==> config.mk <==
export PLATFORM = ihp-sg13g2
export DESIGN_NAME = piece_move_ctrl_flat
export DESIGN_NICKNAME = d
export VERILOG_FILES = /design/src/rtl/piece_move_ctrl_if.sv /design/src/rtl/piece_move_ctrl.sv /design/src/flat_wrapper.sv
export SDC_FILE = /design/constraint.sdc
export NUM_CORES = 1
export LEC_CHECK = 0
export ABC_AREA = 0
export ABC_CLOCK_PERIOD_IN_PS = 2150
export BUFFER_PORTS_ARGS = -buffer_cell sg13g2_buf_2
export CAP_MARGIN = 20
export CORE_ASPECT_RATIO = 0.5
export CORE_MARGIN = 17
export CORE_UTILIZATION = 43
export CTS_CLUSTER_DIAMETER = 150
export CTS_CLUSTER_SIZE = 8
export DETAILED_ROUTE_END_ITERATION = 10
export GPL_TIMING_DRIVEN = 0
export PLACE_DENSITY_LB_ADDON = 0.1
export SLEW_MARGIN = 40
export SYNTH_ARGS = -nofsm -noshare
export SYNTH_HDL_FRONTEND = slang
export SYNTH_SLANG_ARGS = --single-unit
==> constraint.sdc <==
create_clock -name clk -period 2.15 [get_ports clk]
set_input_delay 0 -clock clk [delete_from_list [all_inputs] [get_ports clk]]
set_output_delay 0 -clock clk [all_outputs]
set_load 0.03 [all_outputs]
==> src/rtl/piece_move_ctrl_if.sv <==
// Shared types and the request/board/response bundle for piece_move_ctrl.
// Latency: none; this file holds only declarations and wiring.
// Backpressure: spawn_ready and cmd_ready, driven by the slave side.
//
// piece_pkg: piece type, rotation, committed-piece struct and the 4x4 occupancy grid.
// piece_move_ctrl_if ports:
//   master = requesters plus board RAM: spawn/cmd requests and board_row_data
//   slave  = piece_move_ctrl: readies, board_row_addr, piece state and response pulses
package piece_pkg;

  typedef enum logic [2:0] {
    PIECE_I = 3'd0,
    PIECE_O = 3'd1,
    PIECE_T = 3'd2,
    PIECE_S = 3'd3,
    PIECE_Z = 3'd4,
    PIECE_J = 3'd5,
    PIECE_L = 3'd6
  } piece_type_t;

  typedef enum logic [1:0] {
    ROT_0   = 2'd0,
    ROT_90  = 2'd1,
    ROT_180 = 2'd2,
    ROT_270 = 2'd3
  } rot_t;

  typedef struct packed {
    piece_type_t       ptype;
    rot_t              rot;
    logic signed [4:0] x;
    logic signed [5:0] y;
  } active_piece_t;

  // piece[r] bit c marks the cell at column x+c, row y+r
  typedef struct packed {
    logic [3:0][3:0] piece;
  } piece_grid_t;

endpackage

interface piece_move_ctrl_if #(
  parameter int BOARD_W = 10
);
  import piece_pkg::*;

  logic                 spawn_valid;
  piece_type_t          spawn_type;
  logic                 spawn_ready;
  logic                 cmd_valid;
  logic [2:0]           cmd;
  logic                 cmd_ready;
  logic [4:0]           board_row_addr;
  logic [BOARD_W-1:0]   board_row_data;
  active_piece_t        active_piece;
  logic                 piece_valid;
  logic                 resp_valid;
  logic                 resp_accepted;
  logic                 lock_pulse;
  logic                 game_over;

  modport master (
    output spawn_valid, spawn_type, cmd_valid, cmd, board_row_data,
    input  spawn_ready, cmd_ready, board_row_addr, active_piece, piece_valid,
           resp_valid, resp_accepted, lock_pulse, game_over
  );

  modport slave (
    input  spawn_valid, spawn_type, cmd_valid, cmd, board_row_data,
    output spawn_ready, cmd_ready, board_row_addr, active_piece, piece_valid,
           resp_valid, resp_accepted, lock_pulse, game_over
  );

endinterface

==> src/rtl/piece_move_ctrl.sv <==
// Owns the falling piece and runs each spawn/move candidate through a 4-row board collision check.
// Latency: 6 cycles from the accept edge to resp_valid, then 1 idle cycle before the next accept.
// Backpressure: spawn_ready/cmd_ready are low while a request is in flight; one request at a time.
//
// Ports: clk, reset (async, active-high), bus (piece_move_ctrl_if.slave).
// piece_decoder: combinational type+rotation -> 4x4 occupancy grid.
module piece_decoder
  import piece_pkg::*;
(
  input  active_piece_t piece,
  output piece_grid_t   grid
);

  // Each entry is {row3,row2,row1,row0}; within a row, bit c is column offset c
  logic [15:0] bits;

  always_comb begin
    bits = 16'h0000;
    case ({piece.ptype, piece.rot})
      {PIECE_I, ROT_0}:   bits = 16'h00F0;
      {PIECE_I, ROT_90}:  bits = 16'h4444;
      {PIECE_I, ROT_180}: bits = 16'h0F00;
      {PIECE_I, ROT_270}: bits = 16'h2222;
      {PIECE_O, ROT_0}, {PIECE_O, ROT_90},
      {PIECE_O, ROT_180}, {PIECE_O, ROT_270}: bits = 16'h0066;
      {PIECE_T, ROT_0}:   bits = 16'h0072;
      {PIECE_T, ROT_90}:  bits = 16'h0262;
      {PIECE_T, ROT_180}: bits = 16'h0270;
      {PIECE_T, ROT_270}: bits = 16'h0232;
      {PIECE_S, ROT_0}:   bits = 16'h0036;
      {PIECE_S, ROT_90}:  bits = 16'h0462;
      {PIECE_S, ROT_180}: bits = 16'h0360;
      {PIECE_S, ROT_270}: bits = 16'h0231;
      {PIECE_Z, ROT_0}:   bits = 16'h0063;
      {PIECE_Z, ROT_90}:  bits = 16'h0264;
      {PIECE_Z, ROT_180}: bits = 16'h0630;
      {PIECE_Z, ROT_270}: bits = 16'h0132;
      {PIECE_J, ROT_0}:   bits = 16'h0071;
      {PIECE_J, ROT_90}:  bits = 16'h0226;
      {PIECE_J, ROT_180}: bits = 16'h0470;
      {PIECE_J, ROT_270}: bits = 16'h0322;
      {PIECE_L, ROT_0}:   bits = 16'h0074;
      {PIECE_L, ROT_90}:  bits = 16'h0622;
      {PIECE_L, ROT_180}: bits = 16'h0170;
      {PIECE_L, ROT_270}: bits = 16'h0223;
      default:            bits = 16'h0000;
    endcase
  end

  assign grid = bits;

endmodule

module piece_move_ctrl
  import piece_pkg::*;
#(
  parameter int BOARD_W = 10,
  parameter int BOARD_H = 20
) (
  input logic              clk,
  input logic              reset,
  piece_move_ctrl_if.slave bus
);

  localparam int CW = $clog2(BOARD_W);

  localparam logic [2:0] S_IDLE = 3'd0;
  localparam logic [2:0] S_CHK0 = 3'd1;
  localparam logic [2:0] S_CHK1 = 3'd2;
  localparam logic [2:0] S_CHK2 = 3'd3;
  localparam logic [2:0] S_CHK3 = 3'd4;
  localparam logic [2:0] S_CHK4 = 3'd5;
  localparam logic [2:0] S_RESP = 3'd6;

  localparam logic [2:0] CMD_LEFT    = 3'd0;
  localparam logic [2:0] CMD_RIGHT   = 3'd1;
  localparam logic [2:0] CMD_DOWN    = 3'd2;
  localparam logic [2:0] CMD_ROT_CW  = 3'd3;
  localparam logic [2:0] CMD_ROT_CCW = 3'd4;

  logic [2:0]    state;
  active_piece_t active_q;
  active_piece_t cand;
  active_piece_t next_cand;
  piece_grid_t   cand_grid;
  logic [2:0]    cmd_q;
  logic          is_spawn_q;
  logic          coll_q;
  logic          coll_total;
  logic          piece_valid_q;
  logic          resp_valid_q;
  logic          resp_acc_q;
  logic          lock_q;
  logic          go_q;

  logic          spawn_fire;
  logic          cmd_fire;
  logic          rd_en;
  logic [1:0]    rd_k;
  logic          ev_en;
  logic [1:0]    ev_k;
  logic          row_hit;
  logic [3:0]    row_bits;
  int            row_y;
  int            col;
  logic [CW-1:0] col_idx;

  assign bus.spawn_ready   = (state == S_IDLE) && !piece_valid_q;
  assign bus.cmd_ready     = (state == S_IDLE) && piece_valid_q;
  assign bus.active_piece  = active_q;
  assign bus.piece_valid   = piece_valid_q;
  assign bus.resp_valid    = resp_valid_q;
  assign bus.resp_accepted = resp_acc_q;
  assign bus.lock_pulse    = lock_q;
  assign bus.game_over     = go_q;

  assign spawn_fire = bus.spawn_valid && bus.spawn_ready;
  assign cmd_fire   = bus.cmd_valid && bus.cmd_ready;

  piece_decoder u_dec (
    .piece (cand),
    .grid  (cand_grid)
  );

  // Reserved commands keep the current piece as the candidate; they are
  // rejected via the preset collision flag, not via the board check.
  always_comb begin
    next_cand = active_q;
    if (spawn_fire) begin
      next_cand = '{ptype: bus.spawn_type, rot: ROT_0,
                    x: 5'(BOARD_W / 2 - 2), y: 6'sd0};
    end else begin
      case (bus.cmd)
        CMD_LEFT:    next_cand.x   = active_q.x - 5'sd1;
        CMD_RIGHT:   next_cand.x   = active_q.x + 5'sd1;
        CMD_DOWN:    next_cand.y   = active_q.y + 6'sd1;
        CMD_ROT_CW:  next_cand.rot = rot_t'(active_q.rot + 2'd1);
        CMD_ROT_CCW: next_cand.rot = rot_t'(active_q.rot - 2'd1);
        default:     next_cand     = active_q;
      endcase
    end
  end

  // Row k is addressed in CHKk; the RAM answers one cycle later, in CHK(k+1).
  always_comb begin
    rd_en = 1'b0;
    rd_k  = 2'd0;
    ev_en = 1'b0;
    ev_k  = 2'd0;
    case (state)
      S_CHK0: begin rd_en = 1'b1; rd_k = 2'd0; end
      S_CHK1: begin rd_en = 1'b1; rd_k = 2'd1; ev_en = 1'b1; ev_k = 2'd0; end
      S_CHK2: begin rd_en = 1'b1; rd_k = 2'd2; ev_en = 1'b1; ev_k = 2'd1; end
      S_CHK3: begin rd_en = 1'b1; rd_k = 2'd3; ev_en = 1'b1; ev_k = 2'd2; end
      S_CHK4: begin ev_en = 1'b1; ev_k = 2'd3; end
      default: ;
    endcase
  end

  assign bus.board_row_addr = rd_en ? (cand.y[4:0] + {3'b000, rd_k}) : 5'd0;

  // Cells above the board never collide; cells below it or off either side
  // always do; otherwise the board bit decides.
  always_comb begin
    row_hit  = 1'b0;
    col      = 0;
    col_idx  = '0;
    row_bits = cand_grid.piece[ev_k];
    row_y    = int'(cand.y) + int'(ev_k);
    if (ev_en && (row_bits != 4'h0) && (row_y >= 0)) begin
      if (row_y >= BOARD_H) begin
        row_hit = 1'b1;
      end else begin
        for (int c = 0; c < 4; c++) begin
          if (row_bits[c]) begin
            col = int'(cand.x) + c;
            if ((col < 0) || (col >= BOARD_W)) begin
              row_hit = 1'b1;
            end else begin
              col_idx = CW'(col);
              if (bus.board_row_data[col_idx]) row_hit = 1'b1;
            end
          end
        end
      end
    end
  end

  assign coll_total = coll_q | row_hit;

  always_ff @(posedge clk or posedge reset) begin
    if (reset) begin
      state         <= S_IDLE;
      active_q      <= '0;
      cand          <= '0;
      cmd_q         <= 3'd0;
      is_spawn_q    <= 1'b0;
      coll_q        <= 1'b0;
      piece_valid_q <= 1'b0;
      resp_valid_q  <= 1'b0;
      resp_acc_q    <= 1'b0;
      lock_q        <= 1'b0;
      go_q          <= 1'b0;
    end else begin
      resp_valid_q <= 1'b0;
      resp_acc_q   <= 1'b0;
      lock_q       <= 1'b0;
      go_q         <= 1'b0;
      case (state)
        S_IDLE: begin
          if (spawn_fire || cmd_fire) begin
            cand       <= next_cand;
            is_spawn_q <= spawn_fire;
            cmd_q      <= bus.cmd;
            coll_q     <= cmd_fire && (bus.cmd > CMD_ROT_CCW);
            state      <= S_CHK0;
          end
        end
        S_CHK0: state <= S_CHK1;
        S_CHK1: begin coll_q <= coll_total; state <= S_CHK2; end
        S_CHK2: begin coll_q <= coll_total; state <= S_CHK3; end
        S_CHK3: begin coll_q <= coll_total; state <= S_CHK4; end
        S_CHK4: begin
          state        <= S_RESP;
          resp_valid_q <= 1'b1;
          resp_acc_q   <= !coll_total;
          lock_q       <= coll_total && !is_spawn_q && (cmd_q == CMD_DOWN);
          go_q         <= coll_total && is_spawn_q;
          if (!coll_total) begin
            active_q <= cand;
            if (is_spawn_q) piece_valid_q <= 1'b1;
          end
        end
        S_RESP: begin
          state <= S_IDLE;
          // A rejected DOWN locks the piece: hand it to the lock logic.
          if (lock_q) piece_valid_q <= 1'b0;
        end
        default: state <= S_IDLE;
      endcase
    end
  end

endmodule

==> src/flat_wrapper.sv <==
// flat-port wrapper written by rule: the top's interface ports become plain ports
module piece_move_ctrl_flat import piece_pkg::*;
#(
  parameter int BOARD_W = 10,
  parameter int BOARD_H = 20
)
  (clk, reset, bus_spawn_valid, bus_spawn_type, bus_cmd_valid, bus_cmd, bus_board_row_data, bus_spawn_ready, bus_cmd_ready, bus_board_row_addr, bus_active_piece, bus_piece_valid, bus_resp_valid, bus_resp_accepted, bus_lock_pulse, bus_game_over);
  piece_move_ctrl_if #(.BOARD_W(BOARD_W)) bus_i ();
  input logic clk;
  input logic reset;
  input wire logic [$bits(bus_i.spawn_valid)-1:0] bus_spawn_valid;
  input wire logic [$bits(bus_i.spawn_type)-1:0] bus_spawn_type;
  input wire logic [$bits(bus_i.cmd_valid)-1:0] bus_cmd_valid;
  input wire logic [$bits(bus_i.cmd)-1:0] bus_cmd;
  input wire logic [$bits(bus_i.board_row_data)-1:0] bus_board_row_data;
  output wire logic [$bits(bus_i.spawn_ready)-1:0] bus_spawn_ready;
  output wire logic [$bits(bus_i.cmd_ready)-1:0] bus_cmd_ready;
  output wire logic [$bits(bus_i.board_row_addr)-1:0] bus_board_row_addr;
  output wire logic [$bits(bus_i.active_piece)-1:0] bus_active_piece;
  output wire logic [$bits(bus_i.piece_valid)-1:0] bus_piece_valid;
  output wire logic [$bits(bus_i.resp_valid)-1:0] bus_resp_valid;
  output wire logic [$bits(bus_i.resp_accepted)-1:0] bus_resp_accepted;
  output wire logic [$bits(bus_i.lock_pulse)-1:0] bus_lock_pulse;
  output wire logic [$bits(bus_i.game_over)-1:0] bus_game_over;
  assign bus_i.spawn_valid = bus_spawn_valid;
  assign bus_i.spawn_type = bus_spawn_type;
  assign bus_i.cmd_valid = bus_cmd_valid;
  assign bus_i.cmd = bus_cmd;
  assign bus_i.board_row_data = bus_board_row_data;
  assign bus_spawn_ready = bus_i.spawn_ready;
  assign bus_cmd_ready = bus_i.cmd_ready;
  assign bus_board_row_addr = bus_i.board_row_addr;
  assign bus_active_piece = bus_i.active_piece;
  assign bus_piece_valid = bus_i.piece_valid;
  assign bus_resp_valid = bus_i.resp_valid;
  assign bus_resp_accepted = bus_i.resp_accepted;
  assign bus_lock_pulse = bus_i.lock_pulse;
  assign bus_game_over = bus_i.game_over;
  piece_move_ctrl #(.BOARD_W(BOARD_W), .BOARD_H(BOARD_H)) u_core (.clk(clk), .reset(reset), .bus(bus_i));
endmodule
== After elaboration in Yosys (flattened, before gate mapping) ==
Memory sizes are Yosys's and may differ from the RTL's.
Cells that the tools add are included.

* Output and inout port bits: 28
* Memory bits (read-only): 416
* Memories: 1
* Flip-flop bits (word level): 45
* Word-level logic and storage cells: 136
* Bits of input ports: 20

{| class="wikitable"
|+ Memory list
! name !! depth !! bits a word !! rd ports !! clocked after Yosys merged registers in !! write ports !! RTL line !! RTL
|-
| (no name shown) || 32 || 13 || 1 || 0 || 0 || piece_move_ctrl.sv:19 || <nowiki>case ({piece.ptype, piece.rot})</nowiki>
|}

* Reduce and logical (&&, ||, !) cells: 30
* Order comparisons: 16
* Bitwise logic cells: 2
* Mux-type cells: 45
* Add/subtract/negate cells: 10
* Equal/unequal tests: 15

{| class="wikitable"
|+ Operators by type and width
! kind !! count
|-
| $ge 32x5->1 const B || 3
|-
| $lt 32x1->1 const B || 3
|-
| $ge 32x1->1 const B || 1
|-
| $ge 32x6->1 const B || 1
|-
| $mux 1 || 28
|-
| $lt 4x5->1 const B || 4
|-
| $pmux 3 s6 || 1
|-
| $bmux 1 s4 || 4
|-
| $mux 16 || 1
|-
| $eq 3x2->1 const B || 5
|-
| $add 5x3->6 const B || 2
|-
| $eq 3x3->1 const B || 4
|-
| $pmux 2 s3 || 2
|-
| $logic_and 1x1->1 || 10
|-
| $pmux 5 s2 || 1
|-
| $bmux 4 s2 || 1
|-
| $reduce_or 4->1 || 2
|-
| $add 6x3->7 || 1
|-
| $add 5x2->6 const B || 1
|-
| $add 6x2->6 const B || 1
|-
| $eq 3x1->1 const B || 2
|-
| $logic_not 3->1 || 2
|-
| $mux 6 || 1
|-
| $reduce_and 2->1 || 3
|-
| other kinds (24) || 34
|}

== Depth between registers and ports, before layout ==
Gate-level depths: netlist of run 1.

* Depth after elaboration: 20
* Mapped depth: 12
* Gate-level depth less buffers: 8

== Modules after synthesis ==
Synthesis of run 1 repeated with hierarchy kept, for this count alone.

* Cell total of the unflattened synthesis: 558
* Area total of the unflattened synthesis: 7652.0 um^2

{| class="wikitable"
|+ Modules (own cells, without submodules)
! module !! cells an instance !! area an instance (um^2) !! instances !! sequential area each (um^2)
|-
| piece_move_ctrl || 484 || 6886.4 || 1 || 2204.5
|-
| piece_decoder || 74 || 765.5 || 1 || 0.0
|}

== Worst setup path after synthesis of run 1 ==
No wires, ideal clock.

* Kind: register to register
* Start point: register u_core.state[1]
* End point: register u_core.coll_q
* Buffers on the path: 3
* Setup slack: 283 ps
* Setup time: 138 ps
* Stages on the path, launching flop included: 12
* Data required time: 2012 ps
* Period minus slack after synthesis: 1867 ps
* Arrival time: 1729 ps
* Cells stage by stage: dfrbpq_1 -> buf_16 -> buf_1 -> nor4_1 -> nand2_1 -> and2_1 -> buf_2 -> nand2_1 -> a21oi_1 -> a21oi_1 -> nor2_1 -> a221oi_1

* Elaborated cells between the ends (all ways): 41
* Those cells by class: add/sub (1); order compare (2); eq/ne (5); mux (18); bitwise (1); reduce/logical (14)

{| class="wikitable"
|+ RTL lines
! element !! RTL line !! RTL
|-
| from (decl) || piece_move_ctrl.sv:81 || <nowiki>logic [2:0] state;</nowiki>
|-
| from (signal assigned) || piece_move_ctrl.sv:193 || <nowiki>state <= S_IDLE;</nowiki>
|-
| from (signal assigned) || piece_move_ctrl.sv:216 || <nowiki>state <= S_CHK0;</nowiki>
|-
| from (signal assigned) || piece_move_ctrl.sv:219 || <nowiki>S_CHK0: state <= S_CHK1;</nowiki>
|-
| $logic_not 3->1 || piece_move_ctrl.sv:108 || <nowiki>assign bus.spawn_ready = (state == S_IDLE) && !piece_valid_q;</nowiki>
|-
| $logic_and 1x1->1 || piece_move_ctrl.sv:108 ||
|-
| named net bus_spawn_ready || flat_wrapper.sv:16 || <nowiki>output wire logic [$bits(bus_i.spawn_ready)-1:0] bus_spawn_ready;</nowiki>
|-
| $logic_and 1x1->1 || piece_move_ctrl.sv:117 || <nowiki>assign spawn_fire = bus.spawn_valid && bus.spawn_ready;</nowiki>
|-
| $logic_or 1x1->1 || piece_move_ctrl.sv:211 || <nowiki>if (spawn_fire || cmd_fire) begin</nowiki>
|-
| $ne 2x2->1 (no line) || -- ||
|-
| $reduce_and 2->1 (no line) || -- ||
|-
| to (signal assigned) || piece_move_ctrl.sv:215 || <nowiki>coll_q <= cmd_fire && (bus.cmd > CMD_ROT_CCW);</nowiki>
|-
| to (decl) || piece_move_ctrl.sv:88 || <nowiki>logic coll_q;</nowiki>
|}

The timed path passes the listed nets, and every way through them passes these cells. The select of a mux whose other input is x is not followed.
A chain may end at the register's enable or synchronous reset.

== Worst setup path in the final report of run 1 ==
* Start point: register u_core.state[1]
* End point: register u_core.active_q, in the netlist u_core.bus.active_piece[2]

* Word-level cells in the longest chain between the ends: 19
* Elaborated cells between the ends (all ways): 30
* Those cells by class: add/sub (1); order compare (2); eq/ne (4); mux (16); bitwise (2); reduce/logical (5)

{| class="wikitable"
|+ RTL lines
! element !! RTL line !! RTL
|-
| branches (longest 18 deep; another with $ge 32x6->1) || -- ||
|-
| $reduce_and 2->1 (no line) (*) || -- ||
|-
| to (signal assigned) || piece_move_ctrl.sv:230 || <nowiki>active_q <= cand;</nowiki>
|-
| to (decl) || piece_move_ctrl.sv:82 || <nowiki>active_piece_t active_q;</nowiki>
|}

Mark *: on every way between the ends. The select of a mux whose other input is x is not followed.

==> results.md, run 1 <==
* Crit path top cell by count: buf_4
* Required @ worst endpoint at 2.20 ns
* Area delta synth->final at 18.2%
* Power, Total at 4.08 mW
* Sequential area share after synthesis at 36.2%
* Max Root-Sink Buffers at 2
* Slowest stage cell, crit path: dfrbpq_2
* Synthesized netlist cell count at 412
* First-pass GRT wire length at 22,400 um
* Least-Margin Pin Slew at 0.276 ns
* Internal Power at 2.64 mW
* Final hold slack at 0.0173 ns
* H-tree depth at 3
* N_taps at 0
* GRT overflow at 0
* Chip height at 118 um
* Core ar. at 13,300 um^2
* Worst Setup Path Type: reg2reg
* Vias in the first global route at 3,413
* Ranking of synthesized cells by area: dfrbpq_1, mux2_1, o21ai_1
* Sw Pwr at 1.44 mW
* Clk Latency, worst-skew pair at 0.17 ns
* Die width at 202 um
* Commonest non-fill, non-tap cell in the layout: buf_2
* Post-synth net total at 432
* WP data arrival at 2.07 ns
* Vias at 3,336
* Vias per cell at 6.49
* Fill cells at 752
* Sequential power share at 36.6%
* Most frequent cells in the layout: buf_2, buf_1, o21ai_1
* Mapped Area at 6090 um^2
* Initial antenna violation count at 0
* Worst slew margin at 89.0%
* Hold depth at 2
* Final setup violation count at 0
* CTS tree: done
* Crit end category: flop
* Routed WL at 14,300 um
* Starting Density at 45.8%
* Clk sinks at 45
* Post-synth top area share at 36.2%
* Worst path max stage delay at 0.19 ns
* Logic pwr share at 50.3%
* Post-DP HPWL at 11,000 um
* Sequential cell area at 2210 um^2
* Syn avg cell area at 14.8 um^2
* Gr usage total at 8.09%
* Unique masters post-synth at 28
* Post-cts hold buffer count at 0
* Clk pwr share at 13.1%
* Area leader, netlist: dfrbpq_1
* Tightest Hold Check Type: in2reg
* Routed wire length per instance at 27.9 um
* CP Launch Type: flop
* Max Fclk at 0.494 GHz
* Crit-path max FO at 8
* Max-slew violations at 0
* WP buf/inv at 7
* Max-cap violations at 0
* Static Leakage at 429 nW
* Reg2Reg Depth at 15
* Multi-input gate area at 3390 um^2
* Port-buffer cells at 46
* Pins over their fanout limit at 0
* Fin. Hold Viols at 0
* Max VDD drop at 7220 uV
* TritonRoute pass-1 iters at 5
* Power per cell area at 567 nW/um^2
* Clock skew at 0.00345 ns
* CP top delay family: buffers and inverters
* Share of cells above drive strength 1 at 18.5%
* Reg clk slew, reported paths at 0.03 ns
* # rows at 21
* I/O Pins at 48
* Final period util at 94.1%
* Outcome: completed
* DRC at 0
* Pin count of the biggest net entering global routing at 9
* GP Congestion at 0.480
* Period minus WS final at 2.02 ns
* Levels on crit path at 15
* Fin nets at 533
* Initial DRC Count at 302
* Root Driver: buf_8
* Yosys warning total at 1
* Switching share of power at 35.3%
* Routed Antenna Nets at 0
* #FFs+latches synth at 45
* Cells along the critical path: buf_16, buf_4, nand3b_1, buf_1, buf_4, mux2_1, a21oi_1, a221oi_1, buf_2, o21ai_1, nand4_1, o21ai_1, buf_8, buf_4, mux2_1
* Antenna cells at 0
* Die Area at 23,900 um^2
* Top FF cell, synth: dfrbpq_1
* Num CTS Buffers at 9
## cells by family (layout without fill, tap and decap cells)
logic type / count (synthesis) / after routing / synth area share, %
and+or+nand+nor: 153 / 153 / 22.5
muxes: 32 / 32 / 10.9
xor gates and xnor gates: 21 / 21 / 5.01
DFF: 45 / 45 / 36.2
AOI/OAI and AO/OA: 102 / 102 / 16.8
buffers and inverters: 59 / 161 / 8.64
## layer usage
layer | up-vias | track usage [%] | routed length (um)
Metal5 | - | 0.173 | 87
Metal2 | 1523 | 19.6 | 7050
Metal1 | 1683 | - | -
Metal4 | 5 | 0.0766 | 507
Metal3 | 125 | 13.3 | 6690
## worst paths after layout
kind | start | to | slack [ns]
worst min-delay path | bus_spawn_type[1] | u_core.cand[14] | 0.02
worst max-delay path | u_core.state[1] | u_core.bus.active_piece[2] | 0.13
worst max register to register | u_core.state[1] | u_core.bus.active_piece[2] | 0.13
max in group asynchronous | reset | u_core.bus.lock_pulse | 1.38
min in group asynchronous | reset | u_core.cand[9] | 0.31
worst min register to register | u_core.cmd_q[1] | u_core.bus.lock_pulse | 0.28
## power groups by stage
| stage | Clock, mW | Sequential (mW) | Combinational [mW] |
|---|---|---|---|
| 6_report | 0.535 | 1.49 | 2.05 |
| 5_1_grt | 0.580 | 1.51 | 2.25 |
| 4_1_cts | 0.549 | 1.48 | 1.95 |
| 3_5_place_dp | 0 | 1.49 | 1.88 |
| 3_3_place_gp | 0 | 1.49 | 1.78 |
| 2_1_floorplan | 0 | 1.54 | 1.32 |
## Yosys cell counts (12+ instances only)
cell	n
nand2_1	32
inv_1	17
nand3_1	13
nor3_1	12
buf_1	27
dfrbpq_1	45
nand2b_1	19
mux2_1	28
o21ai_1	50
xor2_1	13
a21oi_1	24
and2_1	15
nor2_1	21
## worst register-to-register path: stages, from the launching register on
cell and delay, ns:
dfrbpq_2 0.19, buf_16 0.07, buf_4 0.09, nand3b_1 0.04, buf_1 0.08, buf_4 0.12
mux2_1 0.16, a21oi_1 0.09, a221oi_1 0.09, buf_2 0.13, o21ai_1 0.09, nand4_1 0.14
o21ai_1 0.16, buf_8 0.12, buf_4 0.13, mux2_1 0.18
## registers in the layout, summed over array words and instances (netlist names)
register and count:
u_core.bus.active_piece 16, u_core.cand 16, u_core.cmd_q 3, u_core.state 3, u_core.bus.game_over 1, u_core.bus.lock_pulse 1
u_core.bus.piece_valid 1, u_core.bus.resp_accepted 1, u_core.bus.resp_valid 1, u_core.coll_q 1, u_core.is_spawn_q 1
## timing repair
item,CTS,global route
setup buffers,6,3
resized for setup,10,24
gates cloned,0,0
pin swaps,3,7
endpoints found under the setup margin,20,26
## final cells by class
type	count	area share, %
Multi-Input combinational cell	308	47.1
Sequential cell	45	30.7
Timing Repair Buffer	91	11.7
Buffer	41	6.02
Clock buffer	9	2.95
Inverter	17	1.31
Clock inverter	3	0.227
## metrics by stage
stage	instance area [um^2]	TNS [ns]	setup slack, ns	utilization [%]	cells
after global placement	6500	0	0.252	48.9	458
after CTS	7070	0	0.00594	53.2	512
after floorplan	6090	0	0.283	-	412
after global routing	7200	-0.00755	-0.00755	54.1	514
final	7200	0	0.126	54.1	514
after detailed placement	6770	-2.65	-0.283	50.9	494
Note: power is estimated with default switching activity, not from simulation.
==> run 2, diff against run 1 <==
CTS_BUF_LIST = sg13g2_buf_4   (was unset)
==> results.md, run 2 (synthesized netlist as in run 1, its figures left out) <==
* Worst Setup Path Type: reg2reg
* Final worst slack at 0.131 ns (+0.00481 ns)
* I/O Pins at 48 (unchanged)
* Num CTS Buffers at 9 (unchanged)
* H-tree depth at 3 (unchanged)
* Least-Margin Pin Slew at 0.283 ns (+0.00744 ns)
* Max Fclk at 0.495 GHz (+0.24%)
* Vias at 3,406 (+2.1%)
* Final period util at 93.9% (-0.22 points)
* CP top delay family: buffers and inverters
* Final setup violation count at 0 (unchanged)
* Antenna cells at 0 (unchanged)
* CTS tree: done
* Worst slew margin at 88.7% (-0.30 points)
* Required @ worst endpoint at 2.26 ns (+0.06 ns)
* Vias per cell at 6.58 (+1.3%)
* Max-cap violations at 0 (unchanged)
* Max VDD drop at 5400 uV (-25%)
* Reg clk slew, reported paths at 0.05 ns (+0.02 ns)
* Routed wire length per instance at 27.9 um (about the same)
* Pin count of the biggest net entering global routing at 9 (unchanged)
* N_taps at 0 (unchanged)
* CP Launch Type: flop
* Die width at 202 um (unchanged)
* Root Driver: buf_4
* GP Congestion at 0.480 (unchanged)
* Period minus WS final at 2.02 ns (-0.00480 ns)
* Final instance area at 7180 um^2 (-0.30%)
* Static Leakage at 428 nW (about the same)
* Initial antenna violation count at 0 (unchanged)
* Clk sinks at 45 (unchanged)
* Routed WL at 14,400 um (+0.82%)
* Worst path max stage delay at 0.21 ns (+0.02 ns)
* Fin. Hold Viols at 0 (unchanged)
* Fin nets at 537 (+0.75%)
* Max-slew violations at 0 (unchanged)
* Vias in the first global route at 3,436 (+0.67%)
* DRC at 0 (unchanged)
* Routed Antenna Nets at 0 (unchanged)
* Core ar. at 13,300 um^2 (unchanged)
* Slowest stage cell, crit path: dfrbpq_2
* Cells along the critical path: buf_16, buf_4, nand3b_1, buf_1, buf_4, o21ai_1, nand4_1, a221oi_1, buf_2, o21ai_1, buf_1, and4_1, a221oi_1, and4_1
* Outcome: completed
* Die Area at 23,900 um^2 (unchanged)
* Worst slack at placement at -0.283 ns (unchanged)
* WP data arrival at 2.13 ns (+0.06 ns)
* Share of cells above drive strength 1 at 18.1% (-0.34 points)
* Final core utilization at 54.0% (-0.16 points)
* Starting Density at 45.8% (unchanged)
* Initial DRC Count at 342 (+13%)
* Clk Latency, worst-skew pair at 0.23 ns (+0.06 ns)
* Crit end category: flop
* GRT overflow at 0 (unchanged)
* WP buf/inv at 6 (-1)
* Crit-path max FO at 8 (unchanged)
* Tightest Hold Check Type: in2reg
* First-pass GRT wire length at 22,600 um (+0.61%)
* Power, Total at 3.90 mW (-4.4%)
* Post-DP HPWL at 11,000 um (unchanged)
* Commonest non-fill, non-tap cell in the layout: buf_2
* Port-buffer cells at 46 (unchanged)
* Area delta synth->final at 17.9%
* # rows at 21 (unchanged)
* Pins over their fanout limit at 0 (unchanged)
* Power per cell area at 544 nW/um^2 (-4.1%)
* TritonRoute pass-1 iters at 5 (unchanged)
* Chip height at 118 um (unchanged)
* Max Root-Sink Buffers at 2 (unchanged)
* Most frequent cells in the layout: buf_2, buf_1, o21ai_1
* Clock skew at 0.00782 ns (+0.00436 ns)
* Post-DP Area at 6770 um^2 (unchanged)
* Gr usage total at 8.20% (+0.11 points)
run 2: timing repair:
action / in CTS / in global routing
gates resized for setup: 9 / 25
hold buffers: 3 / 0
hold endpoints to repair: 3 / 0
pin swaps: 4 / 7
setup buffers: 7 / 3
endpoints found under the setup margin: 20 / 26
run 2: path summary, 6_finish.rpt:
| kind | from | endpoint | slack [ns] | depth (start not counted) |
|---|---|---|---|---|
| min in group asynchronous | reset | u_core.cand[9] | 0.25 | 4 |
| setup reg to reg | u_core.state[1] | u_core.bus.lock_pulse | 0.13 | 14 |
| hold reg to reg | u_core.cmd_q[1] | u_core.bus.lock_pulse | 0.28 | 1 |
| setup / recovery | u_core.state[1] | u_core.bus.lock_pulse | 0.13 | 14 |
| hold / removal | bus_cmd[2] | u_core.cmd_q[2] | 0.03 | 3 |
| max in group asynchronous | reset | u_core.bus.lock_pulse | 1.44 | 5 |
run 2: per-stage QoR:
stage / cells / setup TNS (ns) / hold slack (ns)
finish: 518 / 0 / 0.0271
global route: 518 / -0.00822 / 0.00726
CTS: 516 / 0 / 0.00481
detailed placement: 494 / -2.65 / 0.193
global placement: 458 / 0 / 0.192
floorplan: 412 / 0 / 0.131
run 2: routing by layer:
| layer | vias up | wire (um) | track usage (%) |
|---|---|---|---|
| Metal1 | 1688 | - | - |
| Metal2 | 1536 | 6920 | 19.8 |
| Metal3 | 166 | 6560 | 13.2 |
| Metal4 | 16 | 728 | 0.249 |
| Metal5 | - | 235 | 0.417 |
run 2: where the power goes:
part / internal (mW) / switching, mW
combinational: 0.920 / 1.14
sequential: 1.41 / 0.0826
clock: 0.158 / 0.201
total: 2.48 / 1.42
run 2: layout make-up:
type                    instances  area [um^2]
plain buffers                  41          432
clock buffers                   9          131
inverters                      17         94.3
multi-input cells             308         3390
fillers                       752         6120
clock inverters                 3         16.3
repair buffers                 95          907
flip-flops and latches         45         2210
run 2: worst reg2reg max path, delay by kind of cell, from the launching register on:
| family | cells | stage delay, ns |
|---|---|---|
| buffers and inverters | 6 | 0.60 |
| flip-flops | 1 | 0.21 |
| AO/OA/AOI/OAI | 4 | 0.58 |
| AND/OR/NAND/NOR | 4 | 0.51 |
==> run 3, diff against run 2 <==
CORE_UTILIZATION = 48   (was 43)
==> results.md, run 3 (synthesized netlist as in run 1, its figures left out) <==
* Routed wire length per instance at 27.4 um (-1.9%)
* Clock skew at 0.00789 ns (+0.0000768 ns)
* Final worst slack at 0.113 ns (-0.0176 ns)
* Initial antenna violation count at 0 (unchanged)
* Port-buffer cells at 46 (unchanged)
* Post-DP Area at 6760 um^2 (-0.11%)
* Fin nets at 541 (+0.74%)
* CP Launch Type: flop
* Num CTS Buffers at 9 (unchanged)
* First-pass GRT wire length at 22,200 um (-1.7%)
* TritonRoute pass-1 iters at 4 (-1)
* # rows at 20 (-4.8%)
* Routed WL at 14,300 um (-1.2%)
* Max Root-Sink Buffers at 2 (unchanged)
* Max VDD drop at 4440 uV (-18%)
* Worst Setup Path Type: reg2reg
* Worst path max stage delay at 0.24 ns (+0.03 ns)
* Layout Cells excl Fill at 522 (+0.77%)
* Period minus WS final at 2.04 ns (+0.0176 ns)
* Final setup violation count at 0 (unchanged)
* Fin. Hold Viols at 0 (unchanged)
* Max-slew violations at 0 (unchanged)
* Outcome: completed
* Starting Density at 50.7% (+4.9 points)
* Die width at 193 um (-4.5%)
* WP data arrival at 2.16 ns (+0.03 ns)
* Root Driver: buf_4
* Worst slew margin at 89.2% (+0.49 points)
* Share of cells above drive strength 1 at 18.4% (+0.24 points)
* Vias per cell at 6.53 (-0.74%)
* DRC at 0 (unchanged)
* Power per cell area at 540 nW/um^2 (-0.75%)
* I/O Pins at 48 (unchanged)
* Clk sinks at 45 (unchanged)
* Max Fclk at 0.491 GHz (-0.87%)
* Gr usage total at 8.86% (+0.67 points)
* Most frequent cells in the layout: buf_2, buf_1, o21ai_1
* Commonest non-fill, non-tap cell in the layout: buf_2
* Worst slack at placement at -0.267 ns (+0.0159 ns)
* GP Congestion at 0.475 (-0.94%)
* Crit-path max FO at 8 (unchanged)
* Pin count of the biggest net entering global routing at 9 (unchanged)
* H-tree depth at 3 (unchanged)
* Max-cap violations at 0 (unchanged)
* Post-DP HPWL at 11,000 um (+0.15%)
* CTS tree: done
* Tightest Hold Check Type: in2reg
* Slowest stage cell, crit path: xor2_1
* GRT overflow at 0 (unchanged)
* Least-Margin Pin Slew at 0.271 ns (-0.0124 ns)
* Final period util at 94.7% (+0.82 points)
* Static Leakage at 335 nW (-22%)
* Cells along the critical path: buf_16, buf_4, xor2_1, buf_1, nand3_1, a21o_1, o21ai_1, a21oi_2, a21oi_1, o21ai_1, buf_8, buf_16, buf_8, mux2_1
* Vias in the first global route at 3,352 (-2.4%)
* Clk Latency, worst-skew pair at 0.24 ns (about the same)
* Crit end category: flop
* Chip height at 114 um (-3.8%)
* Final instance area at 7210 um^2 (+0.51%)
* Routed Antenna Nets at 0 (unchanged)
* Vias at 3,407 (+0.029%)
* Pins over their fanout limit at 0 (unchanged)
* Required @ worst endpoint at 2.27 ns (about the same)
* Placed Cells at 493 (-0.20%)
* Antenna cells at 0 (unchanged)
* Die Area at 22,000 um^2 (-8.1%)
* N_taps at 0 (unchanged)
* Area delta synth->final at 18.5%
* Core ar. at 12,000 um^2 (-9.7%)
* Reg clk slew, reported paths at 0.05 ns (about the same)
* Initial DRC Count at 303 (-11%)
## run 3: changes by cell type in the layout (fill, tap and decap cells not counted)
cell,change
nor3_1,+1
buf_8,-2
nor3_2,-1
buf_4,+2
inv_1,-1
dlygate4sd3_1,+3
inv_2,+1
buf_2,+2
buf_1,-1
## run 3: metrics by stage
| stage | TNS, ns | hold WS, ns | power (mW) | utilization [%] |
|---|---|---|---|---|
| floorplan | 0 | 0.131 | 2.86 | - |
| global placement | 0 | 0.192 | 3.26 | 54.2 |
| detailed placement | -2.33 | 0.195 | 3.39 | 56.3 |
| CTS | 0 | 0.00513 | 3.79 | 58.6 |
| global route | -0.0402 | 0.0415 | 4.13 | 60.0 |
| finish | 0 | 0.0452 | 3.90 | 60.0 |
## run 3: what timing repair did
item                                    in CTS  in global routing
hold endpoints to repair                     5                  1
hold buffers                                 5                  1
endpoints found under the setup margin      16                 17
pin swaps                                    4                 13
setup buffers                                3                  9
gates resized for setup                     12                 23
## run 3: area by class of cell
| type | instances | area [um^2] |
|---|---|---|
| buffer | 41 | 428 |
| clock buffer | 9 | 131 |
| clock inverter | 3 | 16.3 |
| fill | 682 | 4800 |
| inverter | 17 | 96.2 |
| multi-input combinational | 308 | 3380 |
| sequential | 45 | 2210 |
| timing repair buffer | 99 | 953 |
## run 3: power breakdown
part / switching [mW] / internal, mW
combinational: 1.16 / 0.903
clock: 0.201 / 0.158
sequential: 0.0712 / 1.41
## run 3: path summary, 6_finish.rpt
path,depth (start not counted),startpoint,slack [ns],end
worst max-delay path,14,u_core.state[1],0.11,u_core.bus.active_piece[11]
worst min-delay path,4,bus_cmd[0],0.05,u_core.cand[0]
worst max register to register,14,u_core.state[1],0.11,u_core.bus.active_piece[11]
worst min register to register,1,u_core.cmd_q[1],0.29,u_core.bus.lock_pulse
max in group asynchronous,5,reset,1.37,u_core.bus.lock_pulse
min in group asynchronous,3,reset,0.17,u_core.state[2]
## run 3: metal layers
layer / wire length, um / vias to the layer above / track usage, %
Metal5: 33 / - / 0.0804
Metal4: 621 / 2 / 0.168
Metal3: 6840 / 142 / 15.7
Metal2: 6780 / 1567 / 20.0
Metal1: - / 1696 / -
## run 3: critical path: cells and delay by family (launching register included)
kind	cells	cell delay, ns
and+or+nand+nor	1	0.09
AOI/OAI and AO/OA	5	0.62
xor gates and xnor gates	1	0.24
DFF	1	0.21
buffers and inverters	6	0.60
muxes	1	0.14
